`src/rtl/shift_ctrl_if.sv`:
```
// Request/response bundle for shift_ctrl: one shift request in, one result word out.
// Valid/ready: a transfer happens on a rising edge where valid && ready; the source holds its payload stable from valid rising until that edge.
interface shift_ctrl_if #(
    parameter int WIDTH = 8,
    parameter int AMT_W = 3
);
    logic             req_valid;
    logic             req_ready;
    logic             req_dir;
    logic [1:0]       req_op;
    logic             req_fill;
    logic [WIDTH-1:0] req_data;
    logic [AMT_W-1:0] req_amt;
    logic             rsp_valid;
    logic             rsp_ready;
    logic [WIDTH-1:0] rsp_data;
    logic             busy;

    modport master (
        output req_valid, req_dir, req_op, req_fill, req_data, req_amt, rsp_ready,
        input  req_ready, rsp_valid, rsp_data, busy
    );

    modport slave (
        input  req_valid, req_dir, req_op, req_fill, req_data, req_amt, rsp_ready,
        output req_ready, rsp_valid, rsp_data, busy
    );
endinterface

```
`src/rtl/shift_ctrl.sv`:
```
// Multi-cycle shift sequencer: one 1-bit shift per clock, result returned over valid/ready.
// Optional macro SHIFT_ROTATE_EN builds rotate for op 11; without it op 11 acts as logical shift.
module shift_ctrl #(
    parameter int WIDTH = 8,
    parameter int AMT_W = 3
) (
    input  logic        clk,
    input  logic        rst_n,
    shift_ctrl_if.slave bus,
    output logic [1:0]  o_dbg_state
);
    typedef enum logic [1:0] {
        S_IDLE  = 2'd0,
        S_SHIFT = 2'd1,
        S_DONE  = 2'd2
    } state_t;

    localparam logic [AMT_W-1:0] CNT_ONE = AMT_W'(1);

    state_t           r_state;
    logic [WIDTH-1:0] r_work;
    logic [AMT_W-1:0] r_cnt;
    logic             r_dir;
    logic [1:0]       r_op;
    logic             r_fill;
    logic             r_req_ready;
    logic             r_rsp_valid;
    logic             r_busy;

    logic             w_in_bit;
    logic [WIDTH-1:0] w_shifted;

    always_comb begin
        w_in_bit = 1'b0;
        case (r_op)
            2'b01:   w_in_bit = r_fill;
            2'b10:   w_in_bit = r_dir ? r_work[WIDTH-1] : 1'b0;
`ifdef SHIFT_ROTATE_EN
            2'b11:   w_in_bit = r_dir ? r_work[0] : r_work[WIDTH-1];
`endif
            default: w_in_bit = 1'b0;
        endcase
        w_shifted = r_dir ? {w_in_bit, r_work[WIDTH-1:1]}
                          : {r_work[WIDTH-2:0], w_in_bit};
    end

    // Handshake flags are registered alongside the state so they never depend on req_valid/rsp_ready.
    always_ff @(posedge clk or negedge rst_n) begin
        if (!rst_n) begin
            r_state     <= S_IDLE;
            r_work      <= '0;
            r_cnt       <= '0;
            r_dir       <= 1'b0;
            r_op        <= 2'b00;
            r_fill      <= 1'b0;
            r_req_ready <= 1'b1;
            r_rsp_valid <= 1'b0;
            r_busy      <= 1'b0;
        end else begin
            case (r_state)
                S_IDLE: begin
                    if (bus.req_valid && r_req_ready) begin
                        r_work      <= bus.req_data;
                        r_dir       <= bus.req_dir;
                        r_op        <= bus.req_op;
                        r_fill      <= bus.req_fill;
                        r_cnt       <= bus.req_amt;
                        r_req_ready <= 1'b0;
                        r_busy      <= 1'b1;
                        if (bus.req_amt != '0) begin
                            r_state <= S_SHIFT;
                        end else begin
                            r_state     <= S_DONE;
                            r_rsp_valid <= 1'b1;
                        end
                    end
                end
                S_SHIFT: begin
                    r_work <= w_shifted;
                    r_cnt  <= r_cnt - CNT_ONE;
                    if (r_cnt == CNT_ONE) begin
                        r_state     <= S_DONE;
                        r_rsp_valid <= 1'b1;
                    end
                end
                S_DONE: begin
                    if (bus.rsp_ready) begin
                        r_state     <= S_IDLE;
                        r_rsp_valid <= 1'b0;
                        r_busy      <= 1'b0;
                        r_req_ready <= 1'b1;
                    end
                end
                default: begin
                    r_state     <= S_IDLE;
                    r_rsp_valid <= 1'b0;
                    r_busy      <= 1'b0;
                    r_req_ready <= 1'b1;
                end
            endcase
        end
    end

    assign bus.req_ready = r_req_ready;
    assign bus.rsp_valid = r_rsp_valid;
    assign bus.rsp_data  = r_work;
    assign bus.busy      = r_busy;
    assign o_dbg_state   = r_state;
endmodule

```
`src/flat_wrapper.sv`:
```
// flat-port wrapper written by rule: the top's interface ports become plain ports
module shift_ctrl_flat 
#(
    parameter int WIDTH = 8,
    parameter int AMT_W = 3
)
  (clk, rst_n, o_dbg_state, bus_req_valid, bus_req_dir, bus_req_op, bus_req_fill, bus_req_data, bus_req_amt, bus_rsp_ready, bus_req_ready, bus_rsp_valid, bus_rsp_data, bus_busy);
  shift_ctrl_if #(.WIDTH(WIDTH), .AMT_W(AMT_W)) bus_i ();
  input  logic clk;
  input  logic rst_n;
  output logic [1:0] o_dbg_state;
  input wire logic [$bits(bus_i.req_valid)-1:0] bus_req_valid;
  input wire logic [$bits(bus_i.req_dir)-1:0] bus_req_dir;
  input wire logic [$bits(bus_i.req_op)-1:0] bus_req_op;
  input wire logic [$bits(bus_i.req_fill)-1:0] bus_req_fill;
  input wire logic [$bits(bus_i.req_data)-1:0] bus_req_data;
  input wire logic [$bits(bus_i.req_amt)-1:0] bus_req_amt;
  input wire logic [$bits(bus_i.rsp_ready)-1:0] bus_rsp_ready;
  output wire logic [$bits(bus_i.req_ready)-1:0] bus_req_ready;
  output wire logic [$bits(bus_i.rsp_valid)-1:0] bus_rsp_valid;
  output wire logic [$bits(bus_i.rsp_data)-1:0] bus_rsp_data;
  output wire logic [$bits(bus_i.busy)-1:0] bus_busy;
  assign bus_i.req_valid = bus_req_valid;
  assign bus_i.req_dir = bus_req_dir;
  assign bus_i.req_op = bus_req_op;
  assign bus_i.req_fill = bus_req_fill;
  assign bus_i.req_data = bus_req_data;
  assign bus_i.req_amt = bus_req_amt;
  assign bus_i.rsp_ready = bus_rsp_ready;
  assign bus_req_ready = bus_i.req_ready;
  assign bus_rsp_valid = bus_i.rsp_valid;
  assign bus_rsp_data = bus_i.rsp_data;
  assign bus_busy = bus_i.busy;
  shift_ctrl #(.WIDTH(WIDTH), .AMT_W(AMT_W)) u_core (.clk(clk), .rst_n(rst_n), .bus(bus_i), .o_dbg_state(o_dbg_state));
endmodule
```
`config.mk`:
```
export PLATFORM = ihp-sg13g2
export DESIGN_NAME = shift_ctrl_flat
export DESIGN_NICKNAME = d
export VERILOG_FILES = /design/src/rtl/shift_ctrl_if.sv /design/src/rtl/shift_ctrl.sv /design/src/flat_wrapper.sv
export SDC_FILE = /design/constraint.sdc
export NUM_CORES = 1
export LEC_CHECK = 0
export BUFFER_PORTS_ARGS = -buffer_cell sg13g2_buf_2
export CELL_PAD_IN_SITES_DETAIL_PLACEMENT = 0
export CELL_PAD_IN_SITES_GLOBAL_PLACEMENT = 2
export CORE_MARGIN = 20
export CORE_UTILIZATION = 32
export DETAILED_ROUTE_END_ITERATION = 8
export GPL_TIMING_DRIVEN = 0
export PLACE_DENSITY_LB_ADDON = 0.1
export RECOVER_POWER = 100
export SKIP_LAST_GASP = 1
export SYNTH_ARGS = -nofsm -noshare
export SYNTH_HDL_FRONTEND = slang
export SYNTH_SLANG_ARGS = --single-unit
```
`constraint.sdc`:
```
create_clock -name clk -period 0.8 [get_ports clk]
set_input_delay 0.08 -clock clk [delete_from_list [all_inputs] [get_ports clk]]
set_output_delay 0.08 -clock clk [all_outputs]
set_load 0.01 [all_outputs]
```
==> results.py, run 1 <==
metrics = {
    "critical_path": {
        "critPathTopFamily": "buffers and inverters",
        "crit_buf_inv": 3,
        "critPathMostFrequentCell": "buf_16",
        "path_cells": "buf_16 -> buf_16 -> nor2_2 -> nand3_1 -> buf_4 -> mux2_1",
        "cp_slowest_stage_delay_ps": 200,
        "critPathKind": "reg2reg",
        "r2r_start": "u_core.o_dbg_state[1]$_DFFE_PN0P_",
        "slowest_stage": "dfrbpq_2",
        "crit_arrival_ps": 910,
        "critPathCaptureType": "flip-flop",
        "critPathLaunchType": "flip-flop",
        "critical_path.startpoint": "u_core.o_dbg_state[1]$_DFFE_PN0P_",
        "path_max_fanout": 7,
        "cp.required_ps": 870,
    },
    "synthesis": {
        "synth-seq-cells": 20,
        "seq_area_frac_synth": 0.469,
        "yosysTopAreaCellShare": 0.469,
        "yosysWarnings": 1,
        "synth_area_um2": 2090,
        "syn_area_per_cell_um2": 17.8,
        "synth_area_leader_cell": "dfrbpq_1",
        "syn_nets": 136,
        "synth_flop_cell": "dfrbpq_1",
        "synth_cell_types": 25,
        "synthTopCellsByArea": "dfrbpq_1 (47%), mux2_1 (10%), a22oi_1 (9.9%)",
        "syn-instance-count": 117,
    },
    "global_routing": {
        "grt_pass1_vias": 1173,
        "grt_antenna_before_repair": 0,
        "overflow": 0,
        "grt_first_pass_wirelength_mm": 7.65,
        "grt_usage": 0.0490,
        "grt_max_degree": 9,
    },
    "timing": {
        "finalClockSkew_ps": 4.24,
        "setup_ws_ps": -43.8,
        "drv_fanout": 0,
        "relSlewSlack": 0.901,
        "drv_slew": 0,
        "finalSetupViolations": 16,
        "period_share": 1.05,
        "tightestPinTransition_ps": 249,
        "period_minus_slack_ps": 844,
        "fin_hold_ws_ps": 85.1,
        "hold_viol": 0,
        "rsz0062_at_grt": "true",
        "clock.fmax_mhz": 1190,
    },
    "floorplanning": {
        "dieArea_um2": 14600,
        "die_w_um": 121,
        "start_util": 0.345,
        "die_y_um": 121,
        "core_area_um2": 6060,
        "num_rows": 20,
        "pin_count": 32,
        "tap_cells": 0,
    },
    "routing": {
        "dr.pass1.iters": 5,
        "drc": 0,
        "ant_nets": 0,
        "wirelength_mm": 4.99,
        "wire_per_inst_um": 28.2,
        "drt-initial-drc-count": 51,
        "viasPerCell": 6.13,
        "vias": 1085,
    },
    "power_and_ir_drop": {
        "switching_share": 0.289,
        "p_per_area_nw_per_um2": 1860,
        "power_mw": 5.22,
        "switching_power_mw": 1.51,
        "combinationalPowerShare": 0.446,
        "peakVddDrop_mv": 7.57,
        "pwr-share-clk": 0.097,
        "leakage_nw": 221,
        "pwr-share-seq": 0.457,
        "p_int_mw": 3.71,
    },
    "place": {
        "finalWeightedCongestion": 0.491,
        "io_buffer_count": 31,
        "dp_hpwl_mm": 3.72,
        "dp_slack_ps": -346,
    },
    "run_status": {
        "violations": "negative setup slack",
        "status": "finished with violations",
    },
    "clocking": {
        "cts_inserted_buffers": 5,
        "cts_tree": "done",
        "cts_htree_levels": 2,
        "clk_latency_ps": 190,
        "root_buffer": "buf_4",
        "clk_pin_slew_ps": 40,
        "clock_path_buffers": 2,
        "cts_sinks": 20,
    },
    "finish": {
        "final_cell_mix": "buf_2 (31), buf_1 (20), a22oi_1 (19)",
        "syn_to_final_growth_pct": 34.7,
        "antenna_cells": 0,
        "nNetsFinal": 195,
        "drive_above_1_share": 0.367,
        "final_common_cell": "buf_2",
    },
    "job": {
        "cap_violations": 0,
    },
    "worst_hold_path": {
        "hp-class": "in2reg",
        "min_from": "bus_req_dir",
    },
}
-- power by group through the flow --
stage | sequential [mW] | combinational [mW] | clock [mW]
floorplan | 2.36 | 1.28 | 0
global placement | 2.38 | 1.82 | 0
detailed placement | 2.39 | 1.89 | 0
CTS | 2.38 | 2.27 | 0.525
global route | 2.45 | 2.53 | 0.566
finish | 2.39 | 2.33 | 0.506
-- cell families after synthesis --
| kind of cell | share of synthesized area |
|---|---|
| buf+inv | 0.0756 |
| mux | 0.104 |
| flops | 0.469 |
| simple gates | 0.144 |
| compound gates | 0.207 |
-- layout make-up --
| cell class | instances | area, um^2 |
|---|---|---|
| clock buffers | 8 | 94.3 |
| fillers | 377 | 3250 |
| plain buffers | 7 | 116 |
| inverters | 5 | 29.0 |
| flip-flops and latches | 20 | 989 |
| multi-input cells | 84 | 974 |
| repair buffers | 53 | 610 |
-- worst register-to-register path, stage delays in order, from the launching register on --
cell	delay, ps
dfrbpq_2	200
buf_16	80
buf_16	70
nor2_2	60
nand3_1	80
buf_4	110
mux2_1	130
-- state kept, by name, indices dropped and copies added, names as in the netlist --
name                  flops
u_core.r_op               2
u_core.r_fill             1
u_core.o_dbg_state        2
u_core.r_cnt              3
u_core.bus.busy           1
u_core.r_dir              1
u_core.bus.req_ready      1
u_core.bus.rsp_data       8
u_core.bus.rsp_valid      1
-- final timing paths --
path	slack, ps	depth (start not counted)	endpoint
min reg2reg	310	2	u_core.bus.busy$_DFFE_PN0P_
max reg2reg	-40	6	u_core.r_fill$_DFFE_PN0P_
max in group asynchronous	60	3	u_core.bus.req_ready$_DFFE_PN1P_
min	90	2	u_core.r_dir$_DFFE_PN0P_
max	-40	6	u_core.r_fill$_DFFE_PN0P_
min in group asynchronous	140	1	u_core.r_cnt[1]$_DFFE_PN0P_
-- stage by stage --
stage | cell area, um^2 | TNS (ps) | utilization | cells
finish | 2810 | -343 | 0.464 | 177
global route | 2810 | -1270 | 0.464 | 177
CTS | 2770 | -501 | 0.457 | 175
detailed placement | 2450 | -5480 | 0.405 | 159
global placement | 2370 | -564 | 0.392 | 148
floorplan | 2090 | -34.0 | - | 117
-- cells in the mapped netlist (3+ instances only) --
library cell and number:
dfrbpq_1 20, a22oi_1 19, o21ai_1 15, mux2_1 12, inv_1 5, nand3_1 5
a21oi_1 4, nor2b_1 4, a21o_1 3, nand2_1 3, nand2b_1 3, nand3b_1 3
nor2b_2 3
-- metal layers --
metal	vias up	track usage	wire (um)	part of all wire
Metal5	-	0	0	0
Metal4	0	0	89	0.018
Metal3	19	0.0798	2140	0.43
Metal2	500	0.121	2760	0.55
Metal1	566	-	-	-
-- timing repair --
item	CTS	global route
resized for setup	28	8
setup endpoints to repair	20	19
pin swaps	11	7
hold buffers	0	0
setup buffers	9	2
Note: power is estimated with default switching activity, not from simulation.
==> inputs of run 2 (changes only) <==
--- a/config.mk
+++ b/config.mk
@@ -14,6 +14,7 @@
 export GPL_TIMING_DRIVEN = 0
 export PLACE_DENSITY_LB_ADDON = 0.1
 export RECOVER_POWER = 100
+export SKIP_CTS_REPAIR_TIMING = 1
 export SKIP_LAST_GASP = 1
 export SYNTH_ARGS = -nofsm -noshare
 export SYNTH_HDL_FRONTEND = slang
==> run 2 against run 1 <==
The run still ends with negative setup slack unresolved; hold slack lost 1.3 ps; cell count grew 5.1%; via count grew 2.5%; maximum frequency shrank 2.6%; critical path depth is the same; largest power group is now combinational logic; cell area grew 2.8%; sequential share of layout area shrank 0.95 points; setup slack lost 22 ps; die area is the same; clock skew is essentially flat; register-to-register slack lost 20 ps.
==> results.py, run 2 (synthesis gave the netlist of run 1 again) <==
metrics = {
    "job": {
        "cap_violations": 0,
    },
    "floorplanning": {
        "die_y_um": 121,
        "core_area_um2": 6060,
        "pin_count": 32,
        "dieArea_um2": 14600,
        "die_w_um": 121,
        "start_util": 0.345,
        "num_rows": 20,
        "tap_cells": 0,
    },
    "critical_path": {
        "cp_slowest_stage_delay_ps": 200,
        "r2r_slack_ps": -70,
        "critPathLaunchType": "flip-flop",
        "critPathKind": "reg2reg",
        "slowest_stage": "dfrbpq_2",
        "critPathTopFamily": "buffers and inverters",
        "rr_endpoint": "u_core.r_fill$_DFFE_PN0P_",
        "cp.required_ps": 870,
        "critPathCaptureType": "flip-flop",
        "crit_buf_inv": 3,
        "crit_cells": 6,
        "crit_path_end": "u_core.r_fill$_DFFE_PN0P_",
        "r2r_start": "u_core.o_dbg_state[1]$_DFFE_PN0P_",
        "crit_arrival_ps": 940,
        "critPathMostFrequentCell": "buf_16",
        "path_cells": "buf_16 -> buf_16 -> nor2_2 -> nand3_1 -> buf_4 -> mux2_1",
        "path_max_fanout": 7,
        "reg2regPathDepth": 6,
        "critical_path.startpoint": "u_core.o_dbg_state[1]$_DFFE_PN0P_",
    },
    "worst_hold_path": {
        "hp-class": "in2reg",
    },
    "finish": {
        "final_common_cell": "buf_2",
        "final_cell_mix": "buf_2 (31), buf_1 (30), a22oi_1 (19)",
        "antenna_cells": 0,
        "drive_above_1_share": 0.355,
        "nNetsFinal": 204,
        "syn_to_final_growth_pct": 38.4,
        "design_area_um2": 2890,
        "largest_reg_flops": 8,
        "final_util": 0.477,
    },
    "clocking": {
        "cts_tree": "done",
        "root_buffer": "buf_4",
        "cts_sinks": 20,
        "clk_latency_ps": 190,
        "clock_path_buffers": 2,
        "clk_pin_slew_ps": 40,
        "cts_htree_levels": 2,
        "cts_inserted_buffers": 5,
    },
    "place": {
        "dp_slack_ps": -346,
        "dpl_cell_area_um2": 2450,
        "io_buffer_count": 31,
        "dp_hpwl_mm": 3.72,
        "finalWeightedCongestion": 0.491,
    },
    "power_and_ir_drop": {
        "peakVddDrop_mv": 11.6,
        "switching_power_mw": 1.56,
        "p_per_area_nw_per_um2": 1840,
        "combinationalPowerShare": 0.462,
        "leakage_nw": 217,
        "pwr-share-seq": 0.443,
        "p_int_mw": 3.77,
        "pwr-share-clk": 0.095,
        "switching_share": 0.293,
    },
    "run_status": {
        "status": "finished with violations",
        "violations": "negative setup slack",
    },
    "routing": {
        "vias": 1112,
        "drc": 0,
        "dr.pass1.iters": 4,
        "ant_nets": 0,
        "wire_per_inst_um": 27.6,
        "viasPerCell": 5.98,
        "wirelength_mm": 5.13,
        "drt-initial-drc-count": 42,
    },
    "global_routing": {
        "grt_antenna_before_repair": 0,
        "grt_usage": 0.0473,
        "grt_pass1_vias": 1135,
        "overflow": 0,
        "grt_first_pass_wirelength_mm": 7.37,
        "grt_max_degree": 9,
    },
    "timing": {
        "hold_viol": 0,
        "finalSetupViolations": 18,
        "clock.fmax_mhz": 1150,
        "period_share": 1.08,
        "drv_fanout": 0,
        "finalClockSkew_ps": 4.07,
        "tightestPinTransition_ps": 254,
        "drv_slew": 0,
        "final.setup.tns_ps": -637,
        "rsz0062_at_grt": "true",
        "relSlewSlack": 0.899,
        "period_minus_slack_ps": 866,
        "setup_ws_ps": -66.1,
    },
}
## run 2: worst min-delay path by stage
stage                                  end  depth (start not counted)  slack (ps)           from
5_1_grt         u_core.r_op[1]$_DFFE_PN0P_                          2          70  bus_req_op[1]
3_5_place_dp      u_core.r_dir$_DFFE_PN0P_                          2         280    bus_req_dir
2_1_floorplan  u_core.bus.busy$_DFFE_PN0P_                          0         180          rst_n
4_1_cts           u_core.r_dir$_DFFE_PN0P_                          2          80    bus_req_dir
6_report          u_core.r_dir$_DFFE_PN0P_                          2          80    bus_req_dir
3_3_place_gp    u_core.r_op[0]$_DFFE_PN0P_                          2         270  bus_req_op[0]
## run 2: per-stage QoR
stage,hold WS [ps],power [mW],instances
after CTS,78.7,4.80,167
after detailed placement,276,4.29,159
after global placement,273,4.20,148
after floorplan,177,3.64,117
final,83.8,5.33,186
after global routing,74.1,5.65,186
## run 2: layer usage
| metal | track usage | share of wire | routed length (um) |
|---|---|---|---|
| Metal5 | 0 | 0 | 0 |
| Metal4 | 0 | 0.0060 | 31 |
| Metal3 | 0.0788 | 0.43 | 2210 |
| Metal2 | 0.115 | 0.56 | 2890 |
## run 2: worst register-to-register path, stage delays in order, from the launching register on
cell and delay, ps:
dfrbpq_2 200, buf_16 80, buf_16 70, nor2_2 70, nand3_1 80, buf_4 110, mux2_1 130
## run 2: power by group through the flow
| stage | clock [mW] | sequential [mW] | combinational (mW) |
|---|---|---|---|
| detailed placement | 0 | 2.39 | 1.89 |
| floorplan | 0 | 2.36 | 1.28 |
| finish | 0.508 | 2.36 | 2.46 |
| CTS | 0.525 | 2.38 | 1.90 |
| global route | 0.567 | 2.41 | 2.67 |
| global placement | 0 | 2.38 | 1.82 |
## run 2: layout make-up
class / instances / area [um^2]
fill: 371 / 3170
sequential: 20 / 989
multi-input combinational: 84 / 985
timing repair buffer: 62 / 660
buffer: 7 / 132
clock buffer: 8 / 94.3
inverter: 5 / 29.0
==> inputs of run 3 (changes only) <==
--- a/config.mk
+++ b/config.mk
@@ -8,7 +8,7 @@
 export BUFFER_PORTS_ARGS = -buffer_cell sg13g2_buf_2
 export CELL_PAD_IN_SITES_DETAIL_PLACEMENT = 0
 export CELL_PAD_IN_SITES_GLOBAL_PLACEMENT = 2
-export CORE_MARGIN = 20
+export CORE_MARGIN = 35
 export CORE_UTILIZATION = 32
 export DETAILED_ROUTE_END_ITERATION = 8
 export GPL_TIMING_DRIVEN = 0
==> run 3 against run 2 <==
The flow still finishes with violations (negative setup slack); largest cell class unchanged; setup slack got worse by 4.5 ps; sequential share of layout area increased by 0.17 points; die area increased by 56%; global-route usage decreased by 1.6 points; sequential cell count unchanged; non-clock buffer count decreased by 8; highest routed layer unchanged; cell count decreased by 4.3%.
==> results.py, run 3 (synthesis gave the netlist of run 1 again) <==
metrics = {
    "run_status": {
        "status": "finished with violations",
        "violations": "negative setup slack",
    },
    "place": {
        "finalWeightedCongestion": 0.491,
        "io_buffer_count": 31,
        "dp_hpwl_mm": 4.06,
        "dpl.cell_count": 159,
    },
    "timing": {
        "period_share": 1.09,
        "clock.fmax_mhz": 1150,
        "rsz0062_at_grt": "true",
        "finalSetupViolations": 19,
        "drv_fanout": 0,
        "relSlewSlack": 0.901,
        "final.setup.tns_ps": -573,
        "drv_slew": 0,
        "tightestPinTransition_ps": 247,
        "finalClockSkew_ps": 6.35,
        "hold_viol": 0,
        "fin_hold_ws_ps": 77.7,
        "period_minus_slack_ps": 871,
        "setup_ws_ps": -70.7,
    },
    "floorplanning": {
        "dieArea_um2": 22700,
        "tap_cells": 0,
        "die_w_um": 151,
        "start_util": 0.343,
        "pin_count": 32,
        "num_rows": 20,
        "die_y_um": 151,
        "core_area_um2": 6100,
    },
    "clocking": {
        "cts_inserted_buffers": 5,
        "cts_htree_levels": 2,
        "clk_pin_slew_ps": 40,
        "cts_tree": "done",
        "root_buffer": "buf_4",
        "clk_latency_ps": 190,
        "clock_path_buffers": 2,
        "cts_sinks": 20,
    },
    "critical_path": {
        "cp_slowest_stage_delay_ps": 200,
        "critPathKind": "reg2reg",
        "critPathTopFamily": "buffers and inverters",
        "slowest_stage": "dfrbpq_2",
        "critPathCaptureType": "flip-flop",
        "path_max_fanout": 7,
        "cp.required_ps": 880,
        "critPathLaunchType": "flip-flop",
        "crit_buf_inv": 3,
        "crit_arrival_ps": 950,
        "path_cells": "buf_16 -> buf_16 -> nor2b_2 -> buf_1 -> o21ai_1 -> a21oi_1 -> nor2b_2",
    },
    "finish": {
        "fillers": 374,
        "antenna_cells": 0,
        "regArea_um2": 987,
        "multi_input_area_um2": 982,
        "largest_reg_flops": 8,
        "nNetsFinal": 196,
        "drive_above_1_share": 0.360,
        "syn_to_final_growth_pct": 37.4,
        "final_cell_mix": "buf_2 (31), buf_1 (22), a22oi_1 (19)",
        "final_common_cell": "buf_2",
        "layout.cells.non_filler": 178,
    },
    "global_routing": {
        "grt_first_pass_wirelength_mm": 7.62,
        "grt_usage": 0.0317,
        "grt_antenna_before_repair": 0,
        "grt_pass1_vias": 1086,
        "overflow": 0,
        "grt_max_degree": 9,
    },
    "routing": {
        "drt-initial-drc-count": 53,
        "drc": 0,
        "wirelength_mm": 5.28,
        "ant_nets": 0,
        "vias": 1045,
        "dr.pass1.iters": 4,
        "wire_per_inst_um": 29.6,
        "viasPerCell": 5.87,
        "wl_metal4_um": 76,
        "drt-metal2-wl_mm": 2.83,
        "wl_metal3_mm": 2.37,
        "top_layer": "Metal4",
    },
    "power_and_ir_drop": {
        "switching_share": 0.289,
        "pwr-share-clk": 0.097,
        "pwr-share-seq": 0.455,
        "combinationalPowerShare": 0.448,
        "peakVddDrop_mv": 16.0,
        "power_mw": 5.27,
        "p_per_area_nw_per_um2": 1840,
        "switching_power_mw": 1.52,
        "p_int_mw": 3.75,
        "leakage_nw": 223,
    },
    "job": {
        "cap_violations": 0,
    },
    "worst_hold_path": {
        "hp-class": "in2reg",
    },
}
==> run 3: path summary, 6_finish.rpt <==
path	start	endpoint	slack, ps	cells after the start
worst max-delay path	u_core.o_dbg_state[1]$_DFFE_PN0P_	u_core.bus.rsp_valid$_DFFE_PN0P_	-70	7
worst min-delay path	bus_req_dir	u_core.r_dir$_DFFE_PN0P_	80	2
worst max register to register	u_core.o_dbg_state[1]$_DFFE_PN0P_	u_core.bus.rsp_valid$_DFFE_PN0P_	-70	7
worst min register to register	u_core.bus.busy$_DFFE_PN0P_	u_core.bus.busy$_DFFE_PN0P_	310	2
max in group asynchronous	rst_n	u_core.bus.rsp_data[7]$_DFFE_PN0P_	240	3
min in group asynchronous	rst_n	u_core.r_op[1]$_DFFE_PN0P_	240	2
==> run 3: area by class of cell <==
type	count	share of cell area
multi-input combinational	84	0.342
sequential	20	0.344
buffer	7	0.0455
inverter	5	0.0101
timing repair buffer	54	0.226
clock buffer	8	0.0329
==> run 3: per-layer routing <==
metal	vias to the layer above	GRT usage
Metal1	567	-
Metal3	14	0.0524
Metal4	0	0
Metal5	-	0
Metal2	464	0.0772
==> run 3: power groups by stage <==
| stage | Combinational, mW | Sequential (mW) | Clock [mW] |
|---|---|---|---|
| after floorplan | 1.28 | 2.36 | 0 |
| after global placement | 1.85 | 2.38 | 0 |
| after detailed placement | 1.92 | 2.39 | 0 |
| after CTS | 1.92 | 2.38 | 0.530 |
| after global routing | 2.57 | 2.45 | 0.571 |
| final | 2.36 | 2.40 | 0.512 |
==> run 3: per-stage QoR <==
step	instance area, um^2	util	worst slack [ps]
finish	2870	0.471	-70.7
detailed placement	2450	0.402	-358
CTS	2550	0.418	-373
global route	2870	0.471	-115
floorplan	2090	-	-34.0
global placement	2370	0.389	-58.7
